===== src/rtl/led_chaser_pkg.sv =====
// Shared types and constants for the LED chaser: pattern mode encoding and bounce direction.
package led_chaser_pkg;

    typedef enum logic [1:0] {
        BOUNCE = 2'd0,
        ROT_L  = 2'd1,
        ROT_R  = 2'd2,
        FILL   = 2'd3
    } chase_mode_t;

    localparam logic DIR_UP   = 1'b0;
    localparam logic DIR_DOWN = 1'b1;

endpackage


===== src/rtl/led_chaser_gen_prescaler.sv =====
// Tick prescaler: emits step on every (speed+1)-th enabled tick; speed is read live.
module tick_prescaler #(
    parameter int SPD_W = 4
) (
    input  logic             clk,
    input  logic             reset,
    input  logic             clr,
    input  logic             en,
    input  logic [SPD_W-1:0] speed,
    output logic             step
);

    logic [SPD_W-1:0] pre_cnt;

    // >= so that lowering speed below the running count fires on the next tick.
    always_comb step = en && (pre_cnt >= speed);

    always_ff @(posedge clk) begin
        if (!reset) begin
            pre_cnt <= '0;
        end else if (clr) begin
            pre_cnt <= '0;
        end else if (en) begin
            if (step) pre_cnt <= '0;
            else      pre_cnt <= pre_cnt + SPD_W'(1);
        end
    end

endmodule


===== src/rtl/led_chaser_gen.sv =====
// Parametrised LED chaser with bounce/rotate/fill patterns, tick prescaler and end-of-sweep pulse.
// Optional two-LED comet trail when LED_CHASER_TRAIL_EN is defined.
module led_chaser_gen
    import led_chaser_pkg::*;
#(
    parameter int N_LEDS = 16,
    parameter int SPD_W  = 4,
    parameter int POS_W  = $clog2(N_LEDS + 1)
) (
    input  logic              clk,
    input  logic              reset,
    input  logic              stop,
    input  logic              m_tick,
    input  logic [1:0]        mode,
    input  logic [SPD_W-1:0]  speed,
    output logic [N_LEDS-1:0] led,
    output logic [POS_W-1:0]  pos,
    output logic              end_pulse
);

    localparam logic [POS_W-1:0]  LAST    = POS_W'(N_LEDS - 1);
    localparam logic [POS_W-1:0]  FULL    = POS_W'(N_LEDS);
    localparam logic [N_LEDS-1:0] ONE_LED = N_LEDS'(1);

    chase_mode_t      mode_reg;
    logic             dir, dir_n;
    logic [POS_W-1:0] pos_n;
    logic             pulse_n;
    logic             mode_chg;
    logic             step;
    logic             do_step;

    assign mode_chg = (chase_mode_t'(mode) != mode_reg);
    assign do_step  = step && !mode_chg;

    tick_prescaler #(.SPD_W(SPD_W)) u_prescaler (
        .clk   (clk),
        .reset (reset),
        .clr   (mode_chg),
        .en    (m_tick && !stop),
        .speed (speed),
        .step  (step)
    );

`ifdef LED_CHASER_TRAIL_EN
    logic [POS_W-1:0] prev_pos, prev_n;

    always_comb begin
        prev_n = prev_pos;
        if (mode_chg)     prev_n = '0;
        else if (do_step) prev_n = pos;
    end

    always_ff @(posedge clk) begin
        if (!reset) prev_pos <= '0;
        else        prev_pos <= prev_n;
    end
`endif

    always_comb begin
        pos_n   = pos;
        dir_n   = dir;
        pulse_n = 1'b0;
        if (mode_chg) begin
            pos_n = '0;
            dir_n = DIR_UP;
        end else if (do_step) begin
            case (mode_reg)
                BOUNCE: begin
                    // Flip on landing so each end LED dwells for exactly one step.
                    if (dir == DIR_UP) begin
                        pos_n = pos + POS_W'(1);
                        if (pos_n == LAST) begin
                            dir_n   = DIR_DOWN;
                            pulse_n = 1'b1;
                        end
                    end else begin
                        pos_n = pos - POS_W'(1);
                        if (pos_n == '0) begin
                            dir_n   = DIR_UP;
                            pulse_n = 1'b1;
                        end
                    end
                end
                ROT_L: begin
                    if (pos == LAST) begin
                        pos_n   = '0;
                        pulse_n = 1'b1;
                    end else begin
                        pos_n = pos + POS_W'(1);
                    end
                end
                ROT_R: begin
                    if (pos == '0) begin
                        pos_n   = LAST;
                        pulse_n = 1'b1;
                    end else begin
                        pos_n = pos - POS_W'(1);
                    end
                end
                default: begin
                    if (pos == FULL) begin
                        pos_n   = '0;
                        pulse_n = 1'b1;
                    end else begin
                        pos_n = pos + POS_W'(1);
                    end
                end
            endcase
        end
    end

    always_ff @(posedge clk) begin
        if (!reset) begin
            pos       <= '0;
            dir       <= DIR_UP;
            end_pulse <= 1'b0;
            mode_reg  <= BOUNCE;
        end else begin
            pos       <= pos_n;
            dir       <= dir_n;
            end_pulse <= pulse_n;
            mode_reg  <= chase_mode_t'(mode);
        end
    end

    // Shifting past the top yields zero, so level N_LEDS lights every LED.
    always_comb begin
        if (mode_reg == FILL) begin
            led = ~({N_LEDS{1'b1}} << pos);
        end else begin
`ifdef LED_CHASER_TRAIL_EN
            led = (ONE_LED << pos) | (ONE_LED << prev_pos);
`else
            led = ONE_LED << pos;
`endif
        end
    end

endmodule


===== config.mk =====
export PLATFORM = ihp-sg13g2
export DESIGN_NAME = led_chaser_gen
export DESIGN_NICKNAME = d
export VERILOG_FILES = /design/src/rtl/led_chaser_pkg.sv /design/src/rtl/led_chaser_gen_prescaler.sv /design/src/rtl/led_chaser_gen.sv
export SDC_FILE = /design/constraint.sdc
export NUM_CORES = 1
export LEC_CHECK = 0
export BUFFER_PORTS_ARGS = -buffer_cell sg13g2_buf_2
export CORE_MARGIN = 24
export CORE_UTILIZATION = 45
export CTS_BUF_LIST = sg13g2_buf_4
export CTS_CLUSTER_SIZE = 7
export DETAILED_ROUTE_END_ITERATION = 10
export PLACE_DENSITY = 0.7
export SETUP_SLACK_MARGIN = 0.02
export SLEW_MARGIN = 20
export SYNTH_ARGS = -nofsm -noshare
export SYNTH_HDL_FRONTEND = slang
export SYNTH_SLANG_ARGS = --single-unit

===== constraint.sdc =====
create_clock -name clk -period 1.1 [get_ports clk]
set_clock_uncertainty 0.2 [all_clocks]
set_input_delay 0.055 -clock clk [delete_from_list [all_inputs] [get_ports clk]]
set_output_delay 0.055 -clock clk [all_outputs]
set_load 0.05 [all_outputs]

==> qor.yml, run 1 <==
outcome:
  status: "finished with violations"
  violations: "setup timing"
finish:
  fin_cells: 328
  synthToLayoutAreaGrowth_pct: 73.7
  utilization: 0.833
  final_common_cell: "buf_1"
  mostFrequentLayoutCells: "buf_1 (75), buf_2 (28), buf_8 (24)"
  design_area_um2: 4110
  diodes: 0
  largest_reg_flops: 5
  drive_above_1_share: 0.372
  nets: 339
routing:
  drc: 0
  ant_nets: 0
  vias: 2103
  drt-pass1-iter-count: 4
  drt-initial-drc-count: 218
  wire_per_inst_um: 28.2
  drt_wl_total_um: 9260
  vias_per_cell: 6.41
synthesis:
  synth_area_um2: 2370
  synth_top_cells_by_area: "dfrbpq_1 (27%), o21ai_1 (7.3%), nor2_1 (6.1%)"
  netlist-cell-type-count: 33
  synth_warnings: 1
  yosysTopAreaCell: "dfrbpq_1"
  ys_ff_latch: 13
  avgSynthCellArea_um2: 12.8
  synthFlopType: "dfrbpq_1"
  ys_seq_area_frac: 0.269
  yosysTopAreaCellShare: 0.269
  syn_inst: 185
cts:
  ctsLongestPathBuffers: 2
  path_clk_slew_ps: 60
  clock_sinks: 13
  htreeDepth: 1
  clockRootBuffer: "buf_4"
  cts-buffers-inserted: 3
  clk_latency_ps: 190
  cts_tree: "built"
die:
  fp.dieW_um: 121
  core_area_um2: 4930
  rows: 18
  die_h_um: 121
  fp.dieArea_um2: 14500
  start_util: 0.480
  taps: 0
  io_pins: 32
placement:
  postPlaceCellArea_um2: 3190
  dpl.hpwl_um: 5330
  port-buffer-count: 31
  routabilityCongestion: 0.486
  dp_cells: 283
worst_setup_path:
  crit_chain: "nand2_2 > buf_4 > o21ai_1 > a22oi_1 > o21ai_1 > buf_4"
  critPathArrivalTime_ps: 1190
  cp-end-kind: "output port"
  crit_fanout: 6
  slowest_stage: "dfrbpq_2"
  path_class: "reg2out"
  start_kind: "flip-flop"
  required_ps: 840
  slowest_delay_ps: 240
sta:
  rsz0062_at_grt: "true"
  worst_pin_slew_ps: 183
  drv_slew: 0
  hold_viol_final: 0
  max_freq_mhz: 691
  hold_slack_ps: 5.77
  layout_setup_ws_ps: -346
  drv_fanout: 0
  max_slew_margin: 0.927
  min_period_over_period: 1.31
  period_minus_slack_ps: 1450
  finalSetupViolCount: 27
global_routing:
  grt_pass1_vias: 1895
  grt_max_degree: 9
  grt.overflow.total: 0
  antenna_found_initial: 0
  grtUsageTotal: 0.0768
  grt_pass1_wl_um: 12500
power_and_ir_drop:
  powerDensity_nw_per_um2: 251
  fin_total_pwr_w: 0.00103
  max-vdd-ir-drop_v: 0.00677
  leakage_nw: 96.9
flow_run:
  drv_cap: 0
min_path:
  min_path_type: "in2reg"
[cell families after synthesis]
logic type / after synthesis / share of synthesized area
xor gates and xnor gates: 8 / 0.0491
buffers and inverters: 27 / 0.107
muxes: 5 / 0.0383
and+or+nand+nor: 86 / 0.342
other: 1 / 0.00307
DFF: 13 / 0.269
AOI/OAI and AO/OA: 45 / 0.191
[cells in the mapped netlist, types with 2 or more instances]
cell,count
nor2_1,20
o21ai_1,19
a21oi_1,13
dfrbpq_1,13
inv_1,12
nand2_1,11
nand3_1,9
nor3_1,9
xnor2_1,7
buf_2,6
nand4_1,6
or2_1,6
a21o_1,5
a22oi_1,5
buf_4,5
mux2_1,5
nand2b_1,4
a221oi_1,3
and2_1,3
nor3_2,3
nor4_1,3
or4_1,3
and3_1,2
buf_1,2
buf_8,2
nand3b_1,2
[layout make-up]
| type | count | area (µm²) |
|---|---|---|
| repair buffers | 142 | 1590 |
| inverters | 12 | 94.3 |
| clock inverters | 1 | 5.44 |
| fillers | 180 | 822 |
| tie cells | 13 | 94.3 |
| flip-flops and latches | 13 | 651 |
| multi-input cells | 144 | 1630 |
| clock buffers | 3 | 43.5 |
[worst paths after layout]
| path | start | endpoint | slack, ps | cells after the start |
|---|---|---|---|---|
| worst max-delay path | mode_reg[1] | led[10] | -350 | 6 |
| worst min-delay path | m_tick | u_prescaler.pre_cnt[0] | 6 | 5 |
| worst max register to register | mode_reg[1] | pos[1] | -320 | 9 |
| worst min register to register | u_prescaler.pre_cnt[0] | u_prescaler.pre_cnt[0] | 210 | 3 |
[metrics by stage]
stage | setup TNS (ps) | setup WS [ps]
3_3_place_gp | -1870 | -146
6_report | -7500 | -346
4_1_cts | -5370 | -247
3_5_place_dp | -2550 | -167
2_1_floorplan | -1840 | -189
5_1_grt | -9030 | -394
[per-layer routing]
layer | wire length [µm] | track usage
Metal2 | 4510 | 0.210
Metal3 | 3480 | 0.101
Metal4 | 1260 | 0.0115
Metal5 | 1 | 0
[where the power goes]
group | internal [W] | switching, W
Clock | 0.000104 | 0.000122
Combinational | 0.0000795 | 0.0000791
Sequential | 0.000643 | 0.00000395
[critical path: cells and delay by family (launching register included)]
kind,cells,cell delay (ps)
AO/OA/AOI/OAI,3,300
flip-flops,1,240
AND/OR/NAND/NOR,1,160
buffers and inverters,2,290
[timing repair]
item,4_1_cts,5_1_grt
hold buffers,3,0
gates resized for setup,55,26
pin swaps,28,13
setup buffers,26,17
endpoints found under the setup margin,28,28
endpoints found under the hold margin,4,0
Power figures use the tool's default switching activity.
==> run 2, diff against run 1 <==
--- a/config.mk
+++ b/config.mk
@@ -11,6 +11,7 @@
 export CTS_BUF_LIST = sg13g2_buf_4
 export CTS_CLUSTER_SIZE = 7
 export DETAILED_ROUTE_END_ITERATION = 10
+export HOLD_SLACK_MARGIN = 0.1
 export PLACE_DENSITY = 0.7
 export SETUP_SLACK_MARGIN = 0.02
 export SLEW_MARGIN = 20
==> qor.yml, run 2 (synthesized netlist as in run 1, its figures left out) <==
worst_setup_path:
  slowest_delay_ps: 220
  crit_fanout: 8
  start_kind: "flip-flop"
  r2r_start: "mode_reg[1]"
  critPathArrivalTime_ps: 1190
  crit_start: "pos[0]"
  rr_worst_depth: 9
  r2r-end: "pos[4]"
  required_ps: 840
  crit_top_cell: "o21ai_1"
  slowest_stage: "dfrbpq_2"
  cp-end-kind: "output port"
  crit_path_end: "led[10]"
  path_class: "reg2out"
  r2r_slack_ps: -330
  crit_chain: "buf_8 > inv_4 > nand4_1 > o21ai_1 > a22oi_1 > o21ai_1 > buf_4"
power_and_ir_drop:
  cell_internal_pwr_w: 0.000832
  max-vdd-ir-drop_v: 0.00474
  pwr-share-seq: 0.622
  pwr-share-comb: 0.162
  leakage_nw: 96.1
  power.net_switching_w: 0.000207
  switching_share: 0.199
  powerDensity_nw_per_um2: 250
  power_frac_clock: 0.216
finish:
  design_area_um2: 4160
  synthToLayoutAreaGrowth_pct: 76.0
  drive_above_1_share: 0.399
  mostFrequentLayoutCells: "buf_1 (72), buf_2 (31), buf_8 (22)"
  utilization: 0.844
  final_common_cell: "buf_1"
  diodes: 0
  nets: 342
  largest_reg_flops: 5
  fill_cells: 167
  multi_input_area_um2: 1650
  ff_latch_area_um2: 651
  fin_cells: 331
routing:
  drt-pass1-iter-count: 4
  metal3WireLength_um: 3560
  dr_wl_metal4_um: 1170
  vias_per_cell: 6.32
  ant_nets: 0
  drt_wl_total_um: 9410
  vias: 2093
  metal2_length_um: 4640
  drc: 0
  wire_per_inst_um: 28.4
  drt-initial-drc-count: 189
cts:
  clk_latency_ps: 180
  htreeDepth: 1
  ctsLongestPathBuffers: 2
  ctsHoldBuffers: 4
  path_clk_slew_ps: 50
  clock_sinks: 13
  clockRootBuffer: "buf_4"
  cts_tree: "built"
  cts-buffers-inserted: 3
placement:
  postPlaceCellArea_um2: 3190
  routabilityCongestion: 0.486
  port-buffer-count: 31
  dp_cells: 283
  dpl.hpwl_um: 5330
sta:
  hold_viol_final: 0
  period_minus_slack_ps: 1450
  drv_fanout: 0
  max_freq_mhz: 692
  rsz0062_at_grt: "true"
  tns_ps: -6920
  layout_setup_ws_ps: -346
  min_period_over_period: 1.31
  worst_pin_slew_ps: 194
  drv_slew: 0
  finalSetupViolCount: 27
  max_slew_margin: 0.923
die:
  core_area_um2: 4930
  taps: 0
  rows: 18
  fp.dieW_um: 121
  fp.dieArea_um2: 14500
  start_util: 0.480
  die_h_um: 121
  io_pins: 32
global_routing:
  grt_pass1_wl_um: 12600
  grt_pass1_vias: 1900
  grtUsageTotal: 0.0775
  grt.overflow.total: 0
  antenna_found_initial: 0
  grt_max_degree: 9
outcome:
  violations: "setup timing"
  status: "finished with violations"
min_path:
  min_path_type: "in2reg"
flow_run:
  drv_cap: 0
## run 2: cell types whose count changed in the layout (fill, tap and decap cells not counted), sizes merged
cell	previous run	this run
dlygate4sd3	3	4
buf	142	144
## run 2: per-layer routing
| metal | track usage | part of all wire |
|---|---|---|
| Metal5 | 0 | 0.0028 |
| Metal4 | 0.0115 | 0.12 |
| Metal3 | 0.101 | 0.38 |
| Metal2 | 0.213 | 0.49 |
## run 2: area by class of cell
cell class | count | area share
clock inverters | 1 | 0.00131
clock buffers | 3 | 0.0105
flip-flops and latches | 13 | 0.156
tie cells | 13 | 0.0227
inverters | 12 | 0.0227
multi-input cells | 144 | 0.397
repair buffers | 145 | 0.389
## run 2: critical path, delay by kind of cell, from the launching register on
family	cells	cell delay (ps)
DFF	1	220
and+or+nand+nor	1	180
buffers and inverters	3	320
AOI/OAI and AO/OA	3	290
## run 2: power by group through the flow
stage	clock (W)	combinational [W]	sequential (W)
detailed placement	0	0.0000977	0.000655
finish	0.000225	0.000168	0.000647
CTS	0.000216	0.000127	0.000646
floorplan	0	0.0000681	0.000654
global placement	0	0.0000931	0.000655
global route	0.000238	0.000178	0.000646
## run 2: worst min path at each step
stage            start                     end  cells past startpoint  slack (ps)
4_1_cts           stop  u_prescaler.pre_cnt[1]                      6          60
3_3_place_gp     reset             mode_reg[1]                      2          20
2_1_floorplan  mode[0]             mode_reg[0]                      1         -60
3_5_place_dp     reset             mode_reg[1]                      2          30
6_report          stop  u_prescaler.pre_cnt[1]                      6         100
5_1_grt           stop  u_prescaler.pre_cnt[1]                      6         110
## run 2: per-stage QoR
stage	setup slack [ps]	hold slack, ps	total power [W]
finish	-346	96.4	0.00104
global route	-392	112	0.00106
CTS	-247	62.3	0.000990
detailed placement	-167	25.5	0.000753
global placement	-146	23.7	0.000748
floorplan	-189	-58.5	0.000722
## run 2: what timing repair did
item / CTS / global route
pin swaps: 28 / 16
endpoints found under the hold margin: 10 / 1
resized for setup: 55 / 33
setup buffers: 26 / 18
setup endpoints to repair: 28 / 28
==> run 3, diff against run 2 <==
--- a/config.mk
+++ b/config.mk
@@ -17,4 +17,5 @@
 export SLEW_MARGIN = 20
 export SYNTH_ARGS = -nofsm -noshare
 export SYNTH_HDL_FRONTEND = slang
+export SYNTH_HIERARCHICAL = 1
 export SYNTH_SLANG_ARGS = --single-unit
==> qor.yml, run 3 <==
outcome:
  status: "finished with violations"
  violations: "setup timing"
routing:
  drt-initial-drc-count: 119
  vias: 1796
  vias_per_cell: 5.72
  ant_nets: 0
  drt-pass1-iter-count: 4
  drt_wl_total_um: 6850
  drc: 0
  wire_per_inst_um: 21.8
power_and_ir_drop:
  power_frac_clock: 0.207
  power.net_switching_w: 0.000191
  pwr-share-comb: 0.155
  max-vdd-ir-drop_v: 0.00489
  pwr-share-seq: 0.638
  switching_share: 0.188
  fin_total_pwr_w: 0.00101
  cell_internal_pwr_w: 0.000824
  leakage_nw: 101
  powerDensity_nw_per_um2: 271
synthesis:
  synth_warnings: 4
  yosysTopAreaCell: "dfrbpq_1"
  synth_top_cells_by_area: "dfrbpq_1 (27%), o21ai_1 (8.8%), nor2_1 (6.7%)"
  yosysTopAreaCellShare: 0.269
  ys_ff_latch: 13
  synth_area_um2: 2370
  ys_seq_area_frac: 0.269
  netlist-cell-type-count: 35
  synthFlopType: "dfrbpq_1"
  avgSynthCellArea_um2: 12.7
  syn_inst: 187
  synth_common_cells: "o21ai_1 (23), nor2_1 (22), nand2_1 (18)"
  yosysMostFrequentCell: "o21ai_1"
sta:
  layout_setup_ws_ps: -266
  max_freq_mhz: 732
  min_period_over_period: 1.24
  worst_pin_slew_ps: 217
  tns_ps: -4710
  drv_slew: 0
  period_minus_slack_ps: 1370
  rsz0062_at_grt: "true"
  max_slew_margin: 0.913
  hold_slack_ps: 114
  hold_viol_final: 0
  drv_fanout: 0
  finalSetupViolCount: 27
finish:
  drive_above_1_share: 0.347
  ff_latch_area_um2: 650
  largest_reg_flops: 5
  design_area_um2: 3750
  mostFrequentLayoutCells: "buf_1 (59), buf_2 (33), o21ai_1 (23)"
  multi_input_area_um2: 1600
  nets: 325
  utilization: 0.760
  diodes: 0
  synthToLayoutAreaGrowth_pct: 58.3
  final_common_cell: "buf_1"
  fill_cells: 244
placement:
  dpl.hpwl_um: 4820
  postPlaceCellArea_um2: 3160
  routabilityCongestion: 0.481
  port-buffer-count: 31
die:
  start_util: 0.481
  fp.dieW_um: 121
  fp.dieArea_um2: 14500
  rows: 18
  io_pins: 32
  core_area_um2: 4930
  die_h_um: 121
  taps: 0
min_path:
  min_path_type: "in2reg"
flow_run:
  drv_cap: 0
global_routing:
  grt_pass1_wl_um: 10400
  grt.overflow.total: 0
  grtUsageTotal: 0.0625
  grt_pass1_vias: 1714
  grt_max_degree: 9
  antenna_found_initial: 0
cts:
  clock_sinks: 13
  clk_latency_ps: 170
  clockRootBuffer: "buf_4"
  path_clk_slew_ps: 50
  cts_tree: "built"
  cts-buffers-inserted: 3
  ctsLongestPathBuffers: 2
  htreeDepth: 1
worst_setup_path:
  required_ps: 840
  start_kind: "flip-flop"
  cp-end-kind: "output port"
  crit_fanout: 8
  path_class: "reg2out"
  critPathArrivalTime_ps: 1110
-- run 3: power by group through the flow --
stage | clock [W] | sequential, W | combinational (W)
final | 0.000211 | 0.000647 | 0.000157
after global placement | 0 | 0.000655 | 0.000118
after detailed placement | 0 | 0.000655 | 0.000123
after CTS | 0.000210 | 0.000647 | 0.000143
after global routing | 0.000229 | 0.000647 | 0.000171
after floorplan | 0 | 0.000655 | 0.0000873
-- run 3: worst max-delay path: stages (launching register included) --
cell and delay, ps:
dfrbpq_2 240, or2_1 160, nor2_1 110, a21oi_1 110, o21ai_1 140, buf_4 170
-- run 3: path summary, 6_finish.rpt --
| check | start | depth (start not counted) | endpoint | slack, ps |
|---|---|---|---|---|
| min reg2reg | dir | 2 | dir | 180 |
| max | pos[1] | 5 | led[8] | -270 |
| max reg2reg | pos[0] | 9 | pos[4] | -190 |
| min | speed[1] | 5 | u_prescaler/pre_cnt[2] | 110 |
-- run 3: cell type report --
| class | instances | share of cell area |
|---|---|---|
| Clock buffer | 3 | 0.0116 |
| Timing Repair Buffer | 124 | 0.345 |
| Tie cell | 13 | 0.0252 |
| Sequential cell | 13 | 0.173 |
| Multi-Input combinational cell | 153 | 0.428 |
| Clock inverter | 1 | 0.00145 |
| Inverter | 7 | 0.0160 |
-- run 3: stage by stage --
step / std cells / setup WS (ps)
global placement: 282 / -68.6
CTS: 306 / -216
global route: 314 / -314
floorplan: 198 / -219
detailed placement: 282 / -116
finish: 314 / -266
-- run 3: per-layer routing --
layer | vias up | GRT usage | routed length (µm)
Metal5 | - | 0 | 0
Metal4 | 0 | 0.00394 | 639
Metal3 | 93 | 0.0898 | 2610
Metal2 | 803 | 0.166 | 3590
Metal1 | 900 | - | -
-- run 3: cell families (layout without fill, tap and decap cells) --
kind of cell / Yosys count / in the layout / share of synthesized area
AOI/OAI and AO/OA: 49 / 49 / 0.204
xor gates and xnor gates: 9 / 9 / 0.0551
buffers and inverters: 19 / 135 / 0.103
DFF: 13 / 13 / 0.269
other: 2 / 13 / 0.00613
and+or+nand+nor: 95 / 95 / 0.363
-- run 3: what timing repair did --
action                     CTS  global route
setup buffers               15             9
pin swaps                   24            22
resized for setup           39            21
hold buffers                 6             1
hold endpoints to repair    13             1
setup endpoints to repair   27            28
